### src/rtl/cpu_pkg.sv
// Shared ISA definitions for the 24-bit single-issue CPU: opcode map,
// ALU operation classes and the main-decoder control word layout.
package cpu_pkg;

    localparam logic [3:0] OP_RTYPE     = 4'b0000;
    localparam logic [3:0] OP_RTYPE_ALT = 4'b0110;
    localparam logic [3:0] OP_ADDI      = 4'b0001;
    localparam logic [3:0] OP_LOAD      = 4'b0010;
    localparam logic [3:0] OP_STORE     = 4'b0011;
    localparam logic [3:0] OP_BEQ       = 4'b0100;

    localparam logic [1:0] ALUOP_ADD    = 2'b00;
    localparam logic [1:0] ALUOP_SUB    = 2'b01;
    localparam logic [1:0] ALUOP_FUNCT  = 2'b10;

    // Field order matches the decode map: RegDst first, Illegal last.
    typedef struct packed {
        logic       regDst;
        logic       aluSrc;
        logic       memToReg;
        logic       regWrite;
        logic       memRead;
        logic       memWrite;
        logic [1:0] aluOp;
        logic       branch;
        logic       illegal;
    } ctrl_word_t;

endpackage

### src/rtl/control_decode.sv
// Combinational opcode-to-control-word decoder. Unmapped opcodes (and any
// unknown value) fall into the default branch and become a flagged NOP.
module control_decode
    import cpu_pkg::*;
(
    input  logic [3:0] opCode,
    output ctrl_word_t ctrlWord
);

    // Decode the opcode; every field starts at 0 so don't-cares are never X.
    always_comb begin
        ctrlWord = '0;
        case (opCode)
            OP_RTYPE, OP_RTYPE_ALT: begin
                ctrlWord.regDst   = 1'b1;
                ctrlWord.regWrite = 1'b1;
                ctrlWord.aluOp    = ALUOP_FUNCT;
            end
            OP_ADDI: begin
                ctrlWord.aluSrc   = 1'b1;
                ctrlWord.regWrite = 1'b1;
                ctrlWord.aluOp    = ALUOP_ADD;
            end
            OP_LOAD: begin
                ctrlWord.aluSrc   = 1'b1;
                ctrlWord.memToReg = 1'b1;
                ctrlWord.regWrite = 1'b1;
                ctrlWord.memRead  = 1'b1;
                ctrlWord.aluOp    = ALUOP_ADD;
            end
            OP_STORE: begin
                ctrlWord.aluSrc   = 1'b1;
                ctrlWord.memWrite = 1'b1;
                ctrlWord.aluOp    = ALUOP_ADD;
            end
            OP_BEQ: begin
                ctrlWord.aluOp    = ALUOP_SUB;
                ctrlWord.branch   = 1'b1;
            end
            default: begin
                ctrlWord.illegal  = 1'b1;
            end
        endcase
    end

endmodule

### src/rtl/control_unit.sv
// Main decoder of the CPU. Decodes OPcode and registers the control word so
// it lines up with the following stage (one cycle latency).
module control_unit
    import cpu_pkg::*;
(
    input  logic       clk,
    input  logic       reset,
    input  logic [3:0] OPcode,
    output logic       RegDst,
    output logic       ALUsrc,
    output logic       MemToReg,
    output logic       RegWrite,
    output logic       MemRead,
    output logic       MemWrite,
    output logic [1:0] ALUop,
    output logic       Branch,
    output logic       Illegal
);

    ctrl_word_t decodedWord;
    ctrl_word_t ctrlReg;

    control_decode uDecode (
        .opCode   (OPcode),
        .ctrlWord (decodedWord)
    );

    // Register the decoded word; synchronous reset clears it to all zeros.
    always_ff @(posedge clk) begin
        if (reset) begin
            ctrlReg <= '0;
        end else begin
            ctrlReg <= decodedWord;
        end
    end

    assign RegDst   = ctrlReg.regDst;
    assign ALUsrc   = ctrlReg.aluSrc;
    assign MemToReg = ctrlReg.memToReg;
    assign RegWrite = ctrlReg.regWrite;
    assign MemRead  = ctrlReg.memRead;
    assign MemWrite = ctrlReg.memWrite;
    assign ALUop    = ctrlReg.aluOp;
    assign Branch   = ctrlReg.branch;
    assign Illegal  = ctrlReg.illegal;

endmodule

### config.mk
export PLATFORM = ihp-sg13g2
export DESIGN_NAME = control_unit
export DESIGN_NICKNAME = d
export VERILOG_FILES = /design/src/rtl/cpu_pkg.sv /design/src/rtl/control_decode.sv /design/src/rtl/control_unit.sv
export SDC_FILE = /design/constraint.sdc
export NUM_CORES = 1
export LEC_CHECK = 0
export ABC_AREA = 1
export BUFFER_PORTS_ARGS = -buffer_cell sg13g2_buf_2
export CAP_MARGIN = 20
export CORE_AREA = 18 18 81 84
export CTS_CLUSTER_SIZE = 6
export DETAILED_ROUTE_END_ITERATION = 10
export DIE_AREA = 0 0 99 102
export PLACE_DENSITY = 0.38
export SYNTH_ARGS = -nofsm -noshare
export SYNTH_HDL_FRONTEND = slang
export SYNTH_SLANG_ARGS = --single-unit
export TNS_END_PERCENT = 50
### constraint.sdc
create_clock -name clk -period 0.9 [get_ports clk]
set_clock_uncertainty 0.05 [all_clocks]
set_input_delay 0.135 -clock clk [delete_from_list [all_inputs] [get_ports clk]]
set_output_delay 0.135 -clock clk [all_outputs]
set_load 0.02 [all_outputs]
### After elaboration in Yosys (flattened, before gate mapping)

Cells that the tools add are included.
W data, S select, Z words.

* register bits after elaboration: 9
* input bits: 6
* word-level logic and storage cells: 26

* equal/unequal tests: 5
* mux-type cells: 8
* reductions and logical operators: 5

Operators by type and width (number)
* $eq A4 B2 Y1 const B: 2
* $eq A4 B3 Y1 const B: 2
* $mux W1: 7
* $reduce_or A6 Y1: 1
* $eq A4 B1 Y1 const B: 1
* $logic_not A4 Y1: 1
* $pmux W2 S2: 1
* $reduce_or A4 Y1: 1
* $reduce_or A3 Y1: 1
* $reduce_or A2 Y1: 1

### Longest topological paths before layout

* word-level depth: 3
* mapped depth: 4
* mapped depth without buffers: 4

### Hierarchy

A second synthesis with hierarchy kept.

* cells, all modules: 53
* area, all modules: 880.0 um^2

Modules (own cells, without submodules)
* control_unit: instances 1, cells each 32, area an instance 705.8 um^2
* control_decode: instances 1, cells each 21, area an instance 174.2 um^2

### Least setup slack after synthesis

No wires, ideal clock.

* path type: register to output
* start point: reg, netlist name MemRead
* end point: out MemToReg
* data arrival time: 0.349 ns
* path slack: 0.366 ns
* cell stages (with the launch flop): 2
* path through: dfrbpq_1 -> buf_1

RTL lines
* to (decl): line control_unit.sv:11 `output logic MemToReg,`

==> metrics.txt <==
Comb pwr share 6.7%; share of cells above drive strength 1 39.0%; CTS resizes 0; Yosys reg bits 9; final setup TNS 0 ns; Hold WC Path Type in2reg; ANT cells 0; Starting Density 16.2%; Setup crit start kind flip-flop; vias in the first global route 266; Worst setup EP type output port; Pwr Density 870 nW/µm²; Cell Area, Synth 648 µm²; Arr. time, crit path 0.44 ns; Post-Synthesis Cells 33; clock power share 19.9%; Reg clk slew, reported paths 0.05 ns; Leak 197 nW; setup violators final 0; die height 102 µm; Post-DP Area 835 µm²; tap cells 0; # port buffers 15; worst-case clock buffer depth 2; First DRT Iteration DRCs 15; 1st-pass router iterations 3; Setup CP Type reg2out; Rows 17; top cells by area, synth dfrbpq_1 68%, nor2_2 6.7%, nand2_1 4.5%; Critical Path Start MemRead; CTS tree done; Data required, critical path 0.71 ns; wire per inst 18.6 µm; register area share after synthesis 68.1%; Fillers 296; first-pass GRT wire length 1.76 mm; Avg Inst Size Synth 19.6 µm²; Die W 99 µm; final core utilization 21.6%; num ports 16; hold path start reset; period utilization 69.6%; Power Internal 0.000641 W; max incr delay on CP 0.19 ns; Worst slew margin 96.2%; CTS root buffer buf_2; Top delay family on crit path flip-flops; multi-input combinational cell area 176 µm²; final WL 1.10 mm; Netlist cell types 12; MaxCap Viol Count 0; Sw Pwr 0.000113 W; max-fanout violation count 0; commonest register cell after synthesis dfrbpq_1; Hold Vio Cnt, Final 0; vias per cell 4.00; Warnings, synthesis 1; register area 441 µm²; Slew @ Worst Pin 0.0957 ns; Layout area overhead 33.9%; ANT nets after route 0; vias 236; Max rail drop VDD 0.00206 V; gpl congestion 0.470; max-slew violations 0; # hold bufs at CTS 0; crit path cell chain buf_2; die area 10,100 µm²; largest net degree at the start of global routing 6; worst-path fanout max 2; status completed; clock sink total 9; GRT Overall Usage 1.76%; Synth top area share 68.1%; Fmax achieved 1600 MHz; gr ovfl total 0; worst path bufs/invs 1; Layout Nets 66; total CTS buffers 3; min Tclk post-route 0.626 ns; antenna violations before repair 0; Worst path slowest cell dfrbpq_1; most numerous cell in the Yosys netlist dfrbpq_1; CTS H-tree depth 1; share of power burned in registers 73.4%; most instantiated cells after synthesis 9 x dfrbpq_1, 4 x nand2_1, 4 x nor2_2; postcts setup bufs 0; Core ar. 4010 µm²; Total Power 0.000754 W; WHS 0.0700 ns; finished layout cell area 867 µm²; Sw Share 15.0%; unrepaired setup endpoints after global routing no; Residual DRC 0; area leader, netlist dfrbpq_1
==> path summary, 6_finish.rpt <==
check | slack [ns] | depth (start not counted) | to
setup / recovery | 0.27 | 1 | MemToReg
hold / removal | 0.07 | 2 | RegDst
==> cell families after synthesis <==
group / count (synthesis) / share of synthesized area [%]
AOI/OAI and AO/OA: 3 / 4.20
and+or+nand+nor: 16 / 23.0
DFF: 9 / 68.1
other: 1 / 1.12
buffers and inverters: 4 / 3.64
==> cell usage in the layout (no fill, tap or decap), drive strengths merged <==
cell / Yosys / final
buf: 1 / 18
dfrbpq: 9 / 9
nor3: 1 / 1
nor2: 7 / 7
nand2: 5 / 5
nor2b: 1 / 1
inv: 3 / 4
and3: 2 / 2
a21oi: 3 / 3
tiehi: 1 / 9
==> routing by layer <==
metal / share of wire, % / track usage, % / wire (µm)
Metal5: 0 / 0 / 0
Metal4: 0 / 0 / 0
Metal3: 44 / 2.71 / 479
Metal2: 56 / 4.51 / 620
==> flip-flops by register name, summed over array words and instances, names as in the netlist <==
register and cells:
RegDst 1, RegWrite 1, ALUop 2, Illegal 1, Branch 1, ALUsrc 1
MemRead 1, MemWrite 1
==> layout make-up <==
class	instances	area share, %
tie	9	7.53
sequential	9	50.8
clock inverter	1	0.628
clock buffer	3	3.14
inverter	3	1.88
multi-input combinational	19	20.3
timing repair buffer	15	15.7
==> power by group through the flow <==
| stage | Clock [W] | Combinational (W) | Sequential (W) |
|---|---|---|---|
| after detailed placement | 0 | 0.0000515 | 0.000562 |
| after CTS | 0.000160 | 0.0000515 | 0.000553 |
| final | 0.000150 | 0.0000504 | 0.000554 |
| after floorplan | 0 | 0.0000194 | 0.000569 |
| after global routing | 0.000179 | 0.0000571 | 0.000552 |
| after global placement | 0 | 0.0000518 | 0.000562 |
==> stage by stage <==
step / instances / setup WS, ns
2_1_floorplan: 41 / 0.366
5_1_grt: 59 / 0.228
6_report: 59 / 0.274
3_5_place_dp: 55 / 0.238
3_3_place_gp: 55 / 0.221
4_1_cts: 59 / 0.258
(Power assumes the default switching activity.)
